File: config.mk
export PLATFORM = asap7
export DESIGN_NAME = data1_tx
export DESIGN_NICKNAME = d
export VERILOG_FILES = /design/src/rtl/data1_tx.sv
export SDC_FILE = /design/constraint.sdc
export NUM_CORES = 1
export LEC_CHECK = 0
export BUFFER_PORTS_ARGS = -buffer_cell BUFx2_ASAP7_75t_R
export CAP_MARGIN = 40
export CORE_UTILIZATION = 60
export CORNER = TC
export CTS_CLUSTER_DIAMETER = 30
export DETAILED_ROUTE_END_ITERATION = 6
export PLACE_DENSITY = 0.85
export SLEW_MARGIN = 40
export SYNTH_ARGS = -nofsm -noshare
export SYNTH_HDL_FRONTEND = slang
export SYNTH_SLANG_ARGS = --single-unit
File: constraint.sdc
# times in ps, capacitances in fF
create_clock -name clk -period 320 [get_ports clk]
set_clock_uncertainty 15 [all_clocks]
set_input_delay 16 -clock clk [delete_from_list [all_inputs] [get_ports clk]]
set_output_delay 16 -clock clk [all_outputs]
set_load 1 [all_outputs]
File: src/rtl/data1_tx.sv
// DDR source-synchronous transmitter: FIFO of d0/d1 sample pairs, forwarded clock DCO = clk/2.
// Optional macro DATA1_TX_TESTPAT_EN replaces idle slots with a 16-bit incrementing ramp.
module data1_tx #(
    parameter int          FIFO_DEPTH  = 4,
    parameter int          SYNC_CYCLES = 16,
    parameter logic [15:0] IDLE_WORD   = 16'h0000
) (
    input  logic        clk,
    input  logic        rst_n,
    input  logic [15:0] d0,
    input  logic [15:0] d1,
    input  logic        in_valid,
    output logic        in_ready,
    output logic        Adc1DCO_po,
    output logic        Adc1DCO_no,
    output logic [15:0] Adc1Data_po,
    output logic [15:0] Adc1Data_no,
    output logic        underrun
);

    localparam int AW = (FIFO_DEPTH > 1) ? $clog2(FIFO_DEPTH) : 1;
    localparam int CW = AW + 1;
    localparam int SW = (2 * SYNC_CYCLES > 1) ? $clog2(2 * SYNC_CYCLES) : 1;
    localparam logic [CW-1:0] DEPTH_C   = CW'(FIFO_DEPTH);
    localparam logic [SW-1:0] SYNC_LAST = SW'(2 * SYNC_CYCLES - 1);

    typedef enum logic {SYNC, RUN} state_t;

    state_t         state_q;
    logic           dco_q;
    logic           dco_n_q;
    logic [15:0]    data_q;
    logic [15:0]    data_n_q;
    logic           underrun_q;
    logic           slot_pop_q;
    logic [15:0]    d1_lat_q;
    logic [AW-1:0]  wr_ptr_q;
    logic [AW-1:0]  rd_ptr_q;
    logic [CW-1:0]  count_q;
    logic [SW-1:0]  sync_cnt_q;
    logic [31:0]    mem [FIFO_DEPTH];

    logic           rise;
    logic           push;
    logic           pop;
    logic [31:0]    rd_pair;
    logic [15:0]    data_d;
    logic           idle_slot;
    logic [15:0]    idle_word;

    assign in_ready = rst_n && (count_q < DEPTH_C);

    always_comb begin
        rise      = (state_q == RUN) && !dco_q;
        push      = in_valid && in_ready;
        pop       = rise && (count_q != '0);
        rd_pair   = mem[rd_ptr_q];
        data_d    = idle_word;
        idle_slot = 1'b1;
        if (pop) begin
            data_d    = rd_pair[31:16];
            idle_slot = 1'b0;
        end else if ((state_q == RUN) && dco_q && slot_pop_q) begin
            data_d    = d1_lat_q;
            idle_slot = 1'b0;
        end
    end

`ifdef DATA1_TX_TESTPAT_EN
    logic [15:0] ramp_q;

    assign idle_word = ramp_q;

    always_ff @(posedge clk or negedge rst_n) begin
        if (!rst_n) begin
            ramp_q <= 16'h0000;
        end else if (idle_slot) begin
            ramp_q <= ramp_q + 16'h0001;
        end
    end
`else
    assign idle_word = IDLE_WORD;
`endif

    // Storage array has no reset so it can map onto distributed/block RAM.
    always_ff @(posedge clk) begin
        if (push) begin
            mem[wr_ptr_q] <= {d0, d1};
        end
    end

    always_ff @(posedge clk or negedge rst_n) begin
        if (!rst_n) begin
            state_q    <= SYNC;
            dco_q      <= 1'b0;
            dco_n_q    <= 1'b1;
            data_q     <= IDLE_WORD;
            data_n_q   <= ~IDLE_WORD;
            underrun_q <= 1'b0;
            slot_pop_q <= 1'b0;
            d1_lat_q   <= 16'h0000;
            wr_ptr_q   <= '0;
            rd_ptr_q   <= '0;
            count_q    <= '0;
            sync_cnt_q <= '0;
        end else begin
            dco_q      <= ~dco_q;
            dco_n_q    <= dco_q;
            data_q     <= data_d;
            data_n_q   <= ~data_d;
            underrun_q <= rise && !pop && slot_pop_q;
            if (rise) begin
                slot_pop_q <= pop;
            end
            if (pop) begin
                d1_lat_q <= rd_pair[15:0];
                rd_ptr_q <= rd_ptr_q + 1'b1;
            end
            if (push) begin
                wr_ptr_q <= wr_ptr_q + 1'b1;
            end
            case ({push, pop})
                2'b10:   count_q <= count_q + 1'b1;
                2'b01:   count_q <= count_q - 1'b1;
                default: count_q <= count_q;
            endcase
            // Leave SYNC on the edge that drives DCO low so RUN starts on a rise.
            if (state_q == SYNC) begin
                sync_cnt_q <= sync_cnt_q + 1'b1;
                if ((sync_cnt_q == SYNC_LAST) && dco_q) begin
                    state_q <= RUN;
                end
            end
        end
    end

    assign Adc1DCO_po  = dco_q;
    assign Adc1DCO_no  = dco_n_q;
    assign Adc1Data_po = data_q;
    assign Adc1Data_no = data_n_q;
    assign underrun    = underrun_q;

endmodule

File: asap7_excerpts/config.mk
# Some lines of asap7/config.mk
# The design's config.mk overrides what is set with ?=.
export DONT_USE_CELLS          = *x1p*_ASAP7* *xp*_ASAP7*
export DONT_USE_CELLS          += SDF* ICG*
export PLACE_DENSITY ?= 0.60
export MIN_ROUTING_LAYER       ?= M2
export MIN_CLK_ROUTING_LAYER   ?= M4
export MAX_ROUTING_LAYER       ?= M7
File: asap7_excerpts/tech.lef
# Some lines of asap7/lef/asap7_tech_1x_201209.lef
LAYER M2
  TYPE ROUTING ;
  DIRECTION HORIZONTAL ;
  WIDTH 0.018 ;
  PITCH 0.045 0.036 ;
END M2
LAYER M3
  TYPE ROUTING ;
  DIRECTION VERTICAL ;
  PITCH 0.036 ;
  WIDTH 0.018 ;
END M3
LAYER M4
  TYPE ROUTING ;
  DIRECTION HORIZONTAL ;
  PITCH 0.048 ;
  WIDTH 0.024 ;
END M4
LAYER M5
  TYPE ROUTING ;
  DIRECTION VERTICAL ;
  PITCH 0.048 ;
  WIDTH 0.024 ;
END M5
LAYER M6
  TYPE ROUTING ;
  DIRECTION HORIZONTAL ;
  PITCH 0.064 ;
  WIDTH 0.032 ;
END M6
LAYER M7
  TYPE ROUTING ;
  DIRECTION VERTICAL ;
  PITCH 0.064 ;
  WIDTH 0.032 ;
  TYPE ROUTING ;
  DIRECTION VERTICAL ;
END M7
# Some lines of asap7/lef/asap7sc7p5t_28_R_1x_220121a.lef
SITE asap7sc7p5t
  CLASS CORE ;
  SIZE 0.054 BY 0.270 ;
END asap7sc7p5t
File: asap7_excerpts/setRC.tcl
# Some lines of asap7/setRC.tcl
# Resistance in kohm and capacitance in fF, per um of wire. Final timing uses extracted values instead.
set_layer_rc -layer M2 -resistance 4.62311E-02 -capacitance 1.84542E-01
set_layer_rc -layer M3 -resistance 3.63251E-02 -capacitance 1.53955E-01
set_layer_rc -layer M4 -resistance 2.03083E-02 -capacitance 1.89434E-01
set_layer_rc -layer M5 -resistance 1.93005E-02 -capacitance 1.71593E-01
set_layer_rc -layer M6 -resistance 1.18619E-02 -capacitance 1.76146E-01
set_layer_rc -layer M7 -resistance 1.25311E-02 -capacitance 1.47030E-01
set_wire_rc -signal -resistance 3.23151E-02 -capacitance 1.73323E-01
set_wire_rc -clock -resistance 5.13971E-02 -capacitance 1.44549E-01
File: asap7_excerpts/cells.lib
/* Parts of the Liberty data used for synthesis and timing (excerpt, values as in the source). It
   holds, for a selection of cell families, the type with the most total area after synthesis (run
   1). It also covers part of the worst setup path after synthesis (run 1). Delay tables are given
   for some arcs of that path. Further tables are examples, with their first few index points only.
   Units and nominal conditions, the same in each file, are given once. Other cells, attributes and
   tables are omitted. */
/* asap7/lib/NLDM/asap7sc7p5t_AO_RVT_TT_nldm_211120.lib.gz */
library (asap7sc7p5t_AO_RVT_TT_nldm_211120) {
  delay_model : table_lookup;
  capacitive_load_unit (1,ff);
  leakage_power_unit : "1pW";
  time_unit : "1ps";
  voltage_unit : "1V";
  nom_temperature : 25;
  nom_voltage : 0.7;
  operating_conditions (PVT_0P7V_25C) {
    process : 1;
    temperature : 25;
    voltage : 0.7;
  }
  power_lut_template (power_template_7x7_x1) {
    variable_1 : input_transition_time;
    variable_2 : total_output_net_capacitance;
  }
  cell (AO21x1_ASAP7_75t_R) {
    area : 0.08748;
    leakage_power () {
      value : 121.333;
    }
    pin (Y) {
      direction : output;
      function : "(A1 * A2) + (B)";
      internal_power () {
        related_pin : "B";
        when : "(!A1 * !A2)";
        rise_power (power_template_7x7_x1) {
          index_1 ("5, 10");
          index_2 ("0.72, 1.44, 2.88");
          values ( \
            "0.101072, 0.105126, 0.108445", \
            "0.096912, 0.100737, 0.104178" \
          );
        }
      }
    }
    pin (A1) {
      direction : input;
      capacitance : 0.556025;
    }
    pin (A2) {
      direction : input;
      capacitance : 0.57002;
    }
    pin (B) {
      direction : input;
      capacitance : 0.570737;
    }
  }
}
/* asap7/lib/NLDM/asap7sc7p5t_INVBUF_RVT_TT_nldm_220122.lib.gz */
library (asap7sc7p5t_INVBUF_RVT_TT_nldm_211120) {
  lu_table_template (delay_template_7x7_x1) {
    variable_1 : input_net_transition;
    variable_2 : total_output_net_capacitance;
  }
  cell (INVx1_ASAP7_75t_R) {
    area : 0.04374;
    pin (Y) {
      direction : output;
      function : "!A";
      timing () {
        related_pin : "A";
        timing_sense : negative_unate;
        timing_type : combinational;
        cell_rise (delay_template_7x7_x1) {
          index_1 ("5, 10, 20, 40, 80, 160, 320");
          index_2 ("0.72, 1.44, 2.88, 5.76, 11.52, 23.04, 46.08");
          values ( \
            "6.90715, 9.84125, 15.5755, 26.9756, 49.6911, 95.0852, 185.841", \
            "8.69936, 11.6159, 17.3129, 28.738, 51.4415, 96.774, 187.526", \
            "11.5932, 15.2686, 21.1646, 32.4575, 55.0418, 100.506, 191.151", \
            "15.6899, 20.6986, 28.2361, 39.9619, 62.513, 107.798, 198.791", \
            "21.0838, 28.1233, 38.7407, 54.3196, 77.9532, 123.03, 213.516", \
            "28.5652, 38.3047, 53.061, 74.7708, 106.1, 154.007, 243.749", \
            "38.8422, 52.0426, 72.259, 102.852, 146.785, 210.057, 305.864" \
          );
        }
      }
    }
    pin (A) {
      direction : input;
      capacitance : 0.619928;
    }
  }
}
/* asap7/lib/NLDM/asap7sc7p5t_OA_RVT_TT_nldm_211120.lib.gz */
library (asap7sc7p5t_OA_RVT_TT_nldm_211120) {
  cell (OA211x2_ASAP7_75t_R) {
    area : 0.11664;
    leakage_power () {
      value : 158.446;
    }
    pin (Y) {
      direction : output;
      function : "(A1 * B * C) + (A2 * B * C)";
    }
    pin (A1) {
      direction : input;
      capacitance : 0.488092;
    }
    pin (A2) {
      direction : input;
      capacitance : 0.516908;
    }
    pin (B) {
      direction : input;
      capacitance : 0.393812;
    }
    pin (C) {
      direction : input;
      capacitance : 0.404454;
    }
  }
}
/* asap7/lib/NLDM/asap7sc7p5t_SEQ_RVT_TT_nldm_220123.lib */
library (asap7sc7p5t_SEQ_RVT_TT_nldm_220123) {
  lu_table_template (delay_template_7x7) {
    variable_1 : input_net_transition;
    variable_2 : total_output_net_capacitance;
  }
  power_lut_template (passive_power_template_7x1) {
    variable_1 : input_transition_time;
  }
  cell (DFFASRHQNx1_ASAP7_75t_R) {
    area : 0.37908;
    pin (QN) {
      direction : output;
      function : "IQN";
      timing () {
        related_pin : "CLK";
        timing_sense : non_unate;
        timing_type : rising_edge;
        cell_fall (delay_template_7x7) {
          index_1 ("5, 10, 20, 40, 80, 160, 320");
          index_2 ("0.72, 1.44, 2.88, 5.76, 11.52, 23.04, 46.08");
          values ( \
            "52.3163, 58.133, 67.2161, 80.6453, 102.26, 141.037, 216.121", \
            "54.0278, 59.8579, 68.9454, 82.3745, 103.994, 142.767, 217.848", \
            "57.3852, 63.2169, 72.3062, 85.7377, 107.359, 146.133, 221.215", \
            "63.0432, 68.8819, 77.9739, 91.4094, 113.046, 151.79, 226.828", \
            "71.2421, 77.1001, 86.1947, 99.6339, 121.274, 160.028, 235.072", \
            "82.509, 88.3227, 97.4044, 110.844, 132.466, 171.227, 246.26", \
            "97.6352, 103.419, 112.47, 125.896, 147.549, 186.348, 261.403" \
          );
        }
      }
    }
    pin (CLK) {
      direction : input;
      capacitance : 0.462899;
    }
    pin (D) {
      direction : input;
      capacitance : 0.561679;
    }
    pin (RESETN) {
      direction : input;
      capacitance : 0.73979;
    }
    pin (SETN) {
      direction : input;
      capacitance : 1.07945;
    }
    ff (IQN,IQNN) {
      clear : "!SETN";
      clocked_on : "CLK";
      next_state : "!D";
      preset : "!RESETN";
    }
  }
  cell (DFFHQNx1_ASAP7_75t_R) {
    area : 0.2916;
    leakage_power () {
      value : 229.737;
    }
    pin (QN) {
      direction : output;
      function : "IQN";
    }
    pin (CLK) {
      direction : input;
      capacitance : 0.474736;
      internal_power () {
        when : "(!D * !QN)";
        fall_power (passive_power_template_7x1) {
          index_1 ("5, 10");
          values ( \
            "0.573837, 0.570405" \
          );
        }
      }
    }
    pin (D) {
      direction : input;
      capacitance : 0.558822;
    }
    ff (IQN,IQNN) {
      clocked_on : "CLK";
      next_state : "!D";
    }
  }
}
/* asap7/lib/NLDM/asap7sc7p5t_SIMPLE_RVT_TT_nldm_211120.lib.gz */
library (asap7sc7p5t_SIMPLE_RVT_TT_nldm_211120) {
  lu_table_template (delay_template_7x7_x1) {
    variable_1 : input_net_transition;
    variable_2 : total_output_net_capacitance;
  }
  cell (AND2x2_ASAP7_75t_R) {
    area : 0.08748;
    pin (Y) {
      direction : output;
      function : "(A * B)";
      timing () {
        related_pin : "B";
        timing_sense : positive_unate;
        timing_type : combinational;
        cell_rise (delay_template_7x7_x1) {
          index_1 ("5, 10, 20, 40, 80, 160, 320");
          index_2 ("1.44, 2.88, 5.76, 11.52, 23.04, 46.08, 92.16");
          values ( \
            "19.3874, 22.9997, 29.2926, 41.028, 63.9819, 109.645, 200.823", \
            "21.042, 24.6474, 30.9179, 42.684, 65.5665, 111.298, 202.421", \
            "24.0901, 27.6689, 33.958, 45.7099, 68.6626, 114.338, 205.529", \
            "29.1856, 32.8519, 39.2134, 50.9233, 73.883, 119.549, 210.757", \
            "35.9253, 39.6315, 46.0417, 57.8838, 80.9535, 126.654, 217.862", \
            "44.7857, 48.6958, 55.1477, 66.9493, 90.0904, 136.087, 227.247", \
            "55.5272, 59.9823, 66.7524, 78.5316, 101.355, 147.208, 238.648" \
          );
        }
      }
    }
    pin (A) {
      direction : input;
      capacitance : 0.483326;
    }
    pin (B) {
      direction : input;
      capacitance : 0.526322;
    }
  }
  cell (NAND2x1_ASAP7_75t_R) {
    area : 0.08748;
    leakage_power () {
      value : 91.2355;
    }
    pin (Y) {
      direction : output;
      function : "(!A) + (!B)";
    }
    pin (A) {
      direction : input;
      capacitance : 0.990183;
    }
    pin (B) {
      direction : input;
      capacitance : 0.990331;
    }
  }
  cell (NOR2x1_ASAP7_75t_R) {
    area : 0.08748;
    leakage_power () {
      value : 82.0628;
    }
    pin (Y) {
      direction : output;
      function : "(!A * !B)";
    }
    pin (A) {
      direction : input;
      capacitance : 1.00136;
    }
    pin (B) {
      direction : input;
      capacitance : 1.01718;
    }
  }
}
Word-level counts from Yosys, hierarchy flattened:

Memories as Yosys holds them, arrays and structs flattened.
Index checks and enable logic that the tools add are counted.

* $add $sub $neg: 5
* magnitude comparators: 1
* equality and inequality tests: 3
* mux-type cells: 7
* bitwise gates (word level): 2
* reductions and logical operators: 13

Operators by type and width (count)
* 16-bit 2-to-1 mux: 2
* 16-bit inverter: 1
* 1-bit logical AND: 9
* 3-bit case mux with 2 select lines: 1
* 5-bit by 1-bit adder with 5-bit output, second input constant: 1
* 5-bit == test, second input constant: 1
* 2-bit by 1-bit adder with 2-bit output, second input constant: 2
* 1-bit 2-to-1 mux: 4
* 3-bit by 1-bit adder with 3-bit output, second input constant: 1
* 3-bit less-than comparator, second input constant: 1
* 3-bit nonzero test: 1
* 3-bit by 1-bit subtractor with 3-bit output, second input constant: 1
* 2-bit by 1-bit == test with 1-bit output, second input constant: 1
* 2-bit == test, second input constant: 1
* 1-bit zero test: 2
* 2-bit nonzero test: 1
* 1-bit inverter: 1

* flip-flop bits (word level): 65
* RAM bits: 128
* bits of input ports: 35
* output and inout port bits: 36
* logic and storage cells: 44
* memories: 1

Memories
* mem: depth 4, bits a word 32, read ports 1, clocked after memory_dff 0, write ports 1, RTL line 41 `logic [31:0] mem [FIFO_DEPTH];`

Logic depth before layout (Yosys ltp):

Gate-level depths: netlist (run 1).

* depth in word-level cells: 6
* gate-level depth with buffers: 7
* depth with buffers taken out: 4

Worst setup path after synthesis (run 1):

Ideal clock, no wire load.

* path type: register to register
* start: register wr_ptr_q[0]
* end: memory mem[1][27]
* library setup time: 20.0 ps
* arrival time: 224.0 ps
* required time: 285.0 ps
* slack: 60.9 ps
* cell stages (with the launch flop): 6
* path buffers: 1
* clock period less this slack: 259.1 ps
* cell sequence: DFFASRHQNx1 -> INVx1 -> AND5x1 -> BUFx3 -> AND2x2 -> AO21x1

RTL lines
* from (decl): RTL line 37 `logic [AW-1:0] wr_ptr_q;`
* from (signal assigned): RTL line 120 `wr_ptr_q <= wr_ptr_q + 1'b1;`
* to (decl): RTL line 41

No word-level cell before the write port.

Worst setup path in the final report (run 1):

* start: register count_q[2]
* end: memory mem[2][9]

* longest elaborated chain between the ends: 5

Ends and longest elaborated chain
* from (decl): RTL line 39 `logic [CW-1:0] count_q;`
* from (signal assigned): RTL line 123 `2'b10: count_q <= count_q + 1'b1;`
* from (signal assigned): RTL line 124 `2'b01: count_q <= count_q - 1'b1;`
* from (signal assigned): RTL line 125 `default: count_q <= count_q;`
* 3-bit less-than comparator: RTL line 51 `assign in_ready = rst_n && (count_q < DEPTH_C);`
* 1-bit logical AND: RTL line 51
* 1-bit logical AND: RTL line 55 `push = in_valid && in_ready;`
* 1-bit 2-to-1 mux: RTL line 87 `if (push) begin`
* 1-bit 2-to-1 mux (not written as such): RTL line 88 `mem[wr_ptr_q] <= {d0, d1};`

Every way passes these cells.

The excerpt's cells in the synthesized netlist (run 1):

Instances and area
* DFFHQNx1: count 128, total area 37.325 sq um
* DFFASRHQNx1: count 65, total area 24.640 sq um
* AO21x1: count 146, total area 12.772 sq um
* OA211x2: count 64, total area 7.465 sq um
* NOR2x1: count 73, total area 6.386 sq um
* NAND2x1: count 67, total area 5.861 sq um
* INVx1: count 122, total area 5.336 sq um
* AND2x2: count 29, total area 2.537 sq um
* other types (23): count 196, total area 19.683 sq um
* total: count 890, total area 122.005 sq um

Worst setup path after synthesis (run 1), arc by arc:

Ideal clock, no wire load.

* path type: register to register
* clock arrival at the launching flip-flop: 0.0 ps

Arc by arc
* DFFASRHQNx1: timing arc CLK->QN, edges rise->fall, input transition 0.0 ps, fanout 6, load capacitance 3.60 fF, arc delay 68.9 ps
* INVx1: timing arc A->Y, edges fall->rise, input transition 42.8 ps, fanout 7, load capacitance 3.73 fF, arc delay 32.5 ps
* AND5x1: timing arc C->Y, edges rise->rise, input transition 41.2 ps, fanout 4, load capacitance 2.23 fF, arc delay 51.5 ps
* BUFx3: timing arc A->Y, edges rise->rise, input transition 29.7 ps, fanout 10, load capacitance 8.21 fF, arc delay 32.9 ps
* AND2x2: timing arc B->Y, edges rise->rise, input transition 28.3 ps, fanout 1, load capacitance 0.56 fF, arc delay 24.0 ps
* AO21x1: timing arc B->Y, edges rise->rise, input transition 8.6 ps, fanout 1, load capacitance 0.56 fF, arc delay 14.3 ps

* arrival time: 224.0 ps
* required time: 285.0 ps
* slack: 60.9 ps

==> impl_metrics.yaml, run 1 <==
logic_synthesis:
  yosysWarnings: 1
  seq_area_frac_synth: 0.508
  synth_cell_types: 31
  synth_ff_type: "DFFHQNx1"
  yosys-top-cells-area: "DFFHQNx1 (31%), DFFASRHQNx1 (20%), AO21x1 (10%), OA211x2 (6.1%), NOR2x1 (5.2%)"
  yosys.area.top_type: "DFFHQNx1"
  synthArstFlopShare: 0.337
  syn_area_per_cell_um2: 0.137
  synth.most_common_cell: "AO21x1"
  netlist_area_um2: 122
  yosys_register_bits: 193
  ys_top_cells_by_count: "AO21x1 (146), DFFHQNx1 (128), INVx1 (122)"
  synth_top_area_share: 0.306
  syn-instance-count: 890
grt:
  first_global_vias: 8135
  grt_max_degree: 55
  grtUsageTotal: 0.122
  overflow: 0
  grt_pass1_wl_mm: 4.10
route:
  postRouteAntennaNets: 0
  wl_per_cell_um: 2.00
  via_count: 8968
  first_pass_iters: 4
  wl_mm: 2.58
  drtIter0Drc: 291
  via_per_inst: 6.96
  drc: 0
clocking:
  path_clk_slew_ps: 18
  cts_tree: "built"
  cts.sinks: 193
  clk_latency_ps: 86
  h-tree-depth: 4
  numCtsBuffers: 17
  cts.repair.resized: 0
  post-cts-setup-buffers: 0
  root_buffer: "BUFx4"
  cts_hold_buf: 166
  clock_path_buffers: 2
placement:
  gp_congestion: 0.571
  place_inst: 1091
  hpwl_mm: 1.58
  portBuffers: 70
floorplanning:
  num_io_pins: 71
  core.rowCount: 52
  core_um2: 199
  chipWidth_um: 16.3
  initial_core_util: 0.612
  die_h_um: 16.3
  dieArea_um2: 264
critical_path:
  worst-path-max-fanout: 50
  reg2reg_to: "mem[2][9]"
  r2r_cells: 5
  worst_setup_path_end_kind: "register"
  crit_arrival_ps: 375
  crit_type: "register to register"
  startpoint_type: "register"
  crit-reg2reg-launch: "count_q[2]"
  r2r_setup_slack_ps: 11
  required_ps: 386
  worstPathCellList: "AND5x1 > BUFx6f > NOR2x1 > AO21x1 > BUFx2"
  cp_slowest_cell: "DFFASRHQNx1"
  cpPeakStageDelay_ps: 93
pwr:
  irDropWorstVdd_mv: 8.85
  seqPwrFrac: 0.434
  total_power_w: 0.00343
  p_int_w: 0.00230
  power.density_mw_per_mm2: 23100
  swShare: 0.330
  clkPwrFrac: 0.162
  power_frac_comb: 0.404
  power.switching_w: 0.00113
  cellLeakagePower_nw: 117
timing:
  setup_viol_count_final: 0
  hold_viol: 0
  tightest_slew_ps: 149
  fmax_mhz: 3240
  period_needed_ps: 309
  relSlewSlack: 0.533
  hold_slack_ps: 8.04
  min_period_over_period: 0.965
  rsz0062_at_grt: "false"
  timing.setup.tns_ps: 0
  timing.final.max_slew_violations: 0
outcome:
  status: "completed"
cells_and_area:
  nets: 1207
  antenna_cells: 0
  final_layout_size_suffix_gt1_frac: 0.367
  area_growth_pct: 21.4
  instances_no_fill: 1289
job:
  max-cap-violations: 0
hold_path:
  hold_class: "input port to async pin"
## flip-flops by register name (all words and copies together), names as in the netlist, 2 cells and up
| register | count |
|---|---|
| Adc1Data_no | 16 |
| Adc1Data_po | 16 |
| count_q | 3 |
| d1_lat_q | 16 |
| mem | 128 |
| rd_ptr_q | 2 |
| sync_cnt_q | 5 |
| wr_ptr_q | 2 |
## stage by stage
step | setup WS (ps) | instance area (um2) | utilization
final | 11.2 | 148 | 0.743
after global routing | 9.29 | 148 | 0.743
after CTS | 25.7 | 148 | 0.743
after detailed placement | 35.9 | 131 | 0.656
after global placement | 39.1 | 130 | 0.653
after floorplan | 60.9 | 125 | -
## how the worst max path moves through the flow
| stage | cells after the start | start | to |
|---|---|---|---|
| after detailed placement | 5 | count_q[2] | d1_lat_q[7] |
| after floorplan | 5 | wr_ptr_q[0] | mem[1][27] |
| after global routing | 5 | count_q[2] | mem[2][13] |
| final | 5 | count_q[2] | mem[2][9] |
| after global placement | 5 | count_q[2] | d1_lat_q[13] |
| after CTS | 5 | count_q[2] | mem[2][20] |
## power by group through the flow
stage | sequential, W | clock (W) | combinational [W]
5_1_grt | 0.00150 | 0.000576 | 0.00145
3_3_place_gp | 0.00150 | 0 | 0.00124
6_report | 0.00149 | 0.000556 | 0.00138
4_1_cts | 0.00148 | 0.000555 | 0.00136
2_1_floorplan | 0.00148 | 0 | 0.00108
3_5_place_dp | 0.00151 | 0 | 0.00126
## kinds of logic (layout without fill, tap and decap cells)
family / after synthesis / after routing / synth area share
compound gates: 264 / 264 / 0.214
xor+xnor: 9 / 9 / 0.0118
buf+inv: 187 / 418 / 0.0883
flops: 193 / 193 / 0.508
other cells: 1 / 65 / 0.000359
simple gates: 236 / 236 / 0.177
## layout by cell type, fill, tap and decap left out, types with 2 or more instances in the layout
master / netlist / layout
NAND2x1: 67 / 67
XOR2x2: 2 / 2
DFFASRHQNx1: 65 / 65
AND4x1: 32 / 32
AND3x1: 5 / 5
NOR2x1: 73 / 73
AND5x1: 3 / 3
OR4x1: 3 / 3
TIEHIx1: 1 / 65
BUFx4f: 5 / 2
DFFHQNx1: 128 / 128
BUFx10: 0 / 18
OR3x1: 20 / 20
XNOR2x2: 7 / 7
BUFx2: 43 / 239
INVx5: 0 / 4
OA21x2: 34 / 34
INVx2: 2 / 3
OAI21x1: 2 / 2
AND2x2: 29 / 29
BUFx3: 12 / 16
BUFx6f: 2 / 7
AO21x1: 146 / 146
INVx1: 122 / 123
OA211x2: 64 / 64
AOI21x1: 16 / 16
## metal layers
metal	vias to the layer above	track usage	routed length [um]
M4	67	0.0368	378
M6	0	0	0
M1	3429	-	-
M7	-	0	0
M3	688	0.239	1250
M5	0	0.0378	87
M2	4784	0.284	867
## critical path, delay by kind of cell (launching register included)
family	cells	cell delay, ps
buffers and inverters	2	59
flip-flops	1	93
AND/OR/NAND/NOR	2	81
AO/OA/AOI/OAI	1	25
## layout make-up
type	count	area [um2]
inverters	124	5.45
clock buffers	25	4.58
tie cells	65	2.84
multi-input cells	509	49.2
flip-flops and latches	193	62.0
repair buffers	262	20.4
clock inverters	7	0.583
well taps	104	3.03
fillers	866	51.3
Note: power is estimated with default switching activity, not from simulation.
==> inputs of run 2 (changes only) <==
ABC_AREA = 1   (was unset)
CORE_UTILIZATION = 61   (was 60)
PLACE_DENSITY = 0.86   (was 0.85)
==> impl_metrics.yaml, run 2 <==
logic_synthesis:
  seq_area_frac_synth: 0.465
  netlist_area_um2: 133
  synth_cell_types: 26
  synthAdderAreaFrac: 0
  syn-instance-count: 979
  synth_ff_type: "DFFHQNx1"
  synth_comb_area_leader: "simple AND/OR/NAND/NOR gates"
  syn_area_per_cell_um2: 0.136
  synthSimpleGateAreaFrac: 0.238
  yosys-top-cells-area: "DFFHQNx1 (28%), DFFASRHQNx1 (19%), NAND2x1 (18%), OAI21x1 (7.4%), AOI21x1 (6.0%)"
  synth_top_area_share: 0.280
  synth_xor_area_frac: 0.0108
  synth-compound-area-share: 0.192
  synthArstFlopShare: 0.337
  yosysWarnings: 1
  yosys_register_bits: 193
  yosys.area.top_type: "DFFHQNx1"
  synth.most_common_cell: "NAND2x1"
  ys_top_cells_by_count: "NAND2x1 (279), DFFHQNx1 (128), INVx1 (117)"
critical_path:
  startpoint_type: "register"
  crit_arrival_ps: 357
  r2r_cells: 7
  crit_path_start: "wr_ptr_q[1]"
  required_ps: 377
  crit_type: "register to register"
  crit_end: "mem[2][22]"
  worst-path-max-fanout: 19
  worst_setup_path_end_kind: "register"
  reg2reg_to: "mem[2][22]"
  r2r_setup_slack_ps: 20
  crit-reg2reg-launch: "wr_ptr_q[1]"
floorplanning:
  core.rowCount: 54
  initial_core_util: 0.620
  dieArea_um2: 281
  chipWidth_um: 16.8
  num_io_pins: 71
  core_um2: 215
  die_h_um: 16.8
timing:
  tightest_slew_ps: 117
  setup_slack_ps: 19.8
  timing.setup.tns_ps: 0
  hold_viol: 0
  timing.final.max_slew_violations: 0
  fmax_mhz: 3330
  rsz0062_at_grt: "false"
  setup_viol_count_final: 0
  relSlewSlack: 0.636
  period_needed_ps: 300
  min_period_over_period: 0.938
pwr:
  power.density_mw_per_mm2: 21900
  total_power_w: 0.00355
  irDropWorstVdd_mv: 7.93
  cellLeakagePower_nw: 130
cells_and_area:
  layout_common_cells: "NAND2x1 (279), BUFx2 (271), DFFHQNx1 (128)"
  nets: 1335
  layout_commonest_cell: "NAND2x1"
  post-route-cell-area_um2: 162
  antenna_cells: 0
  instances_no_fill: 1421
  final_layout_size_suffix_gt1_frac: 0.315
  largest_reg_flops: 128
  largest_register: "mem"
  area_growth_pct: 21.4
hold_path:
  hold_class: "input port to async pin"
clocking:
  path_clk_slew_ps: 18
  cts.repair.resized: 0
  clock_path_buffers: 2
  clk_latency_ps: 86
  cts_tree: "built"
  root_buffer: "BUFx4"
  h-tree-depth: 4
  numCtsBuffers: 17
  cts.sinks: 193
route:
  postRouteAntennaNets: 0
  first_pass_iters: 2
  wl_per_cell_um: 1.73
  drc: 0
  via_count: 8907
  drtIter0Drc: 109
  wl_mm: 2.45
  via_per_inst: 6.27
placement:
  dp_slack_ps: 43.1
  gp_congestion: 0.539
  portBuffers: 70
  dpl_cell_area_um2: 141
  hpwl_mm: 1.53
  place_inst: 1190
outcome:
  status: "completed"
grt:
  grt_pass1_wl_mm: 4.03
  first_global_vias: 8532
  grtUsageTotal: 0.111
  overflow: 0
  grt_max_degree: 48
job:
  max-cap-violations: 0
## run 2: how the worst min path moves through the flow
stage / from / to / slack [ps] / cells past startpoint
3_3_place_gp: d1[8] / mem[0][8] / 34 / 3
4_1_cts: in_valid / count_q[2] / 2 / 6
5_1_grt: rst_n / Adc1Data_po[7] / 7 / 6
2_1_floorplan: rst_n / Adc1DCO_no / -26 / 0
6_report: rst_n / Adc1Data_po[13] / 7 / 6
3_5_place_dp: d1[10] / mem[0][10] / 34 / 3
## run 2: cells by family after synthesis
family,after synthesis
buffers and inverters,187
and+or+nand+nor,355
other,1
xor gates and xnor gates,9
DFF,193
AOI/OAI and AO/OA,234
## run 2: power breakdown
part | total (W) | switching (W) | internal (W)
combinational | 0.00142 | 0.000789 | 0.000636
clock | 0.000630 | 0.000267 | 0.000363
sequential | 0.00149 | 0.000205 | 0.00129
total | 0.00355 | 0.00126 | 0.00229
## run 2: stage by stage
| step | utilization | hold WS, ps |
|---|---|---|
| global route | 0.752 | 6.99 |
| CTS | 0.752 | 2.23 |
| floorplan | - | -25.7 |
| global placement | 0.653 | 34.0 |
| finish | 0.752 | 6.97 |
| detailed placement | 0.656 | 34.2 |
## run 2: final cells by class
| class | count | area [um2] |
|---|---|---|
| Tap cell | 108 | 3.15 |
| Clock buffer | 25 | 5.38 |
| Multi-Input combinational cell | 598 | 58.6 |
| Timing Repair Buffer | 297 | 23.1 |
| Inverter | 128 | 5.77 |
| Fill cell | 989 | 53.2 |
| Sequential cell | 193 | 62.0 |
| Clock inverter | 7 | 0.860 |
| Tie cell | 65 | 2.84 |
## run 2: routing by layer
layer	vias up	wire, um	GRT usage
M1	3585	-	-
M2	4832	864	0.239
M3	441	1320	0.249
M4	49	218	0.0231
M5	0	46	0.0238
M6	0	0	0
M7	-	0	0
## run 2: timing repair
| item | CTS | global route |
|---|---|---|
| setup buffers | 0 | 0 |
| endpoints found under the hold margin | 198 | 1 |
| hold buffers | 198 | 1 |
## run 2: worst max-delay path, cell delays in order, from the launching register on
cell and delay (ps):
DFFASRHQNx1 81, INVx1 33, AND3x1 34, BUFx3 49, NAND2x1 17, BUFx2 24, NAND2x1 10, BUFx2 20
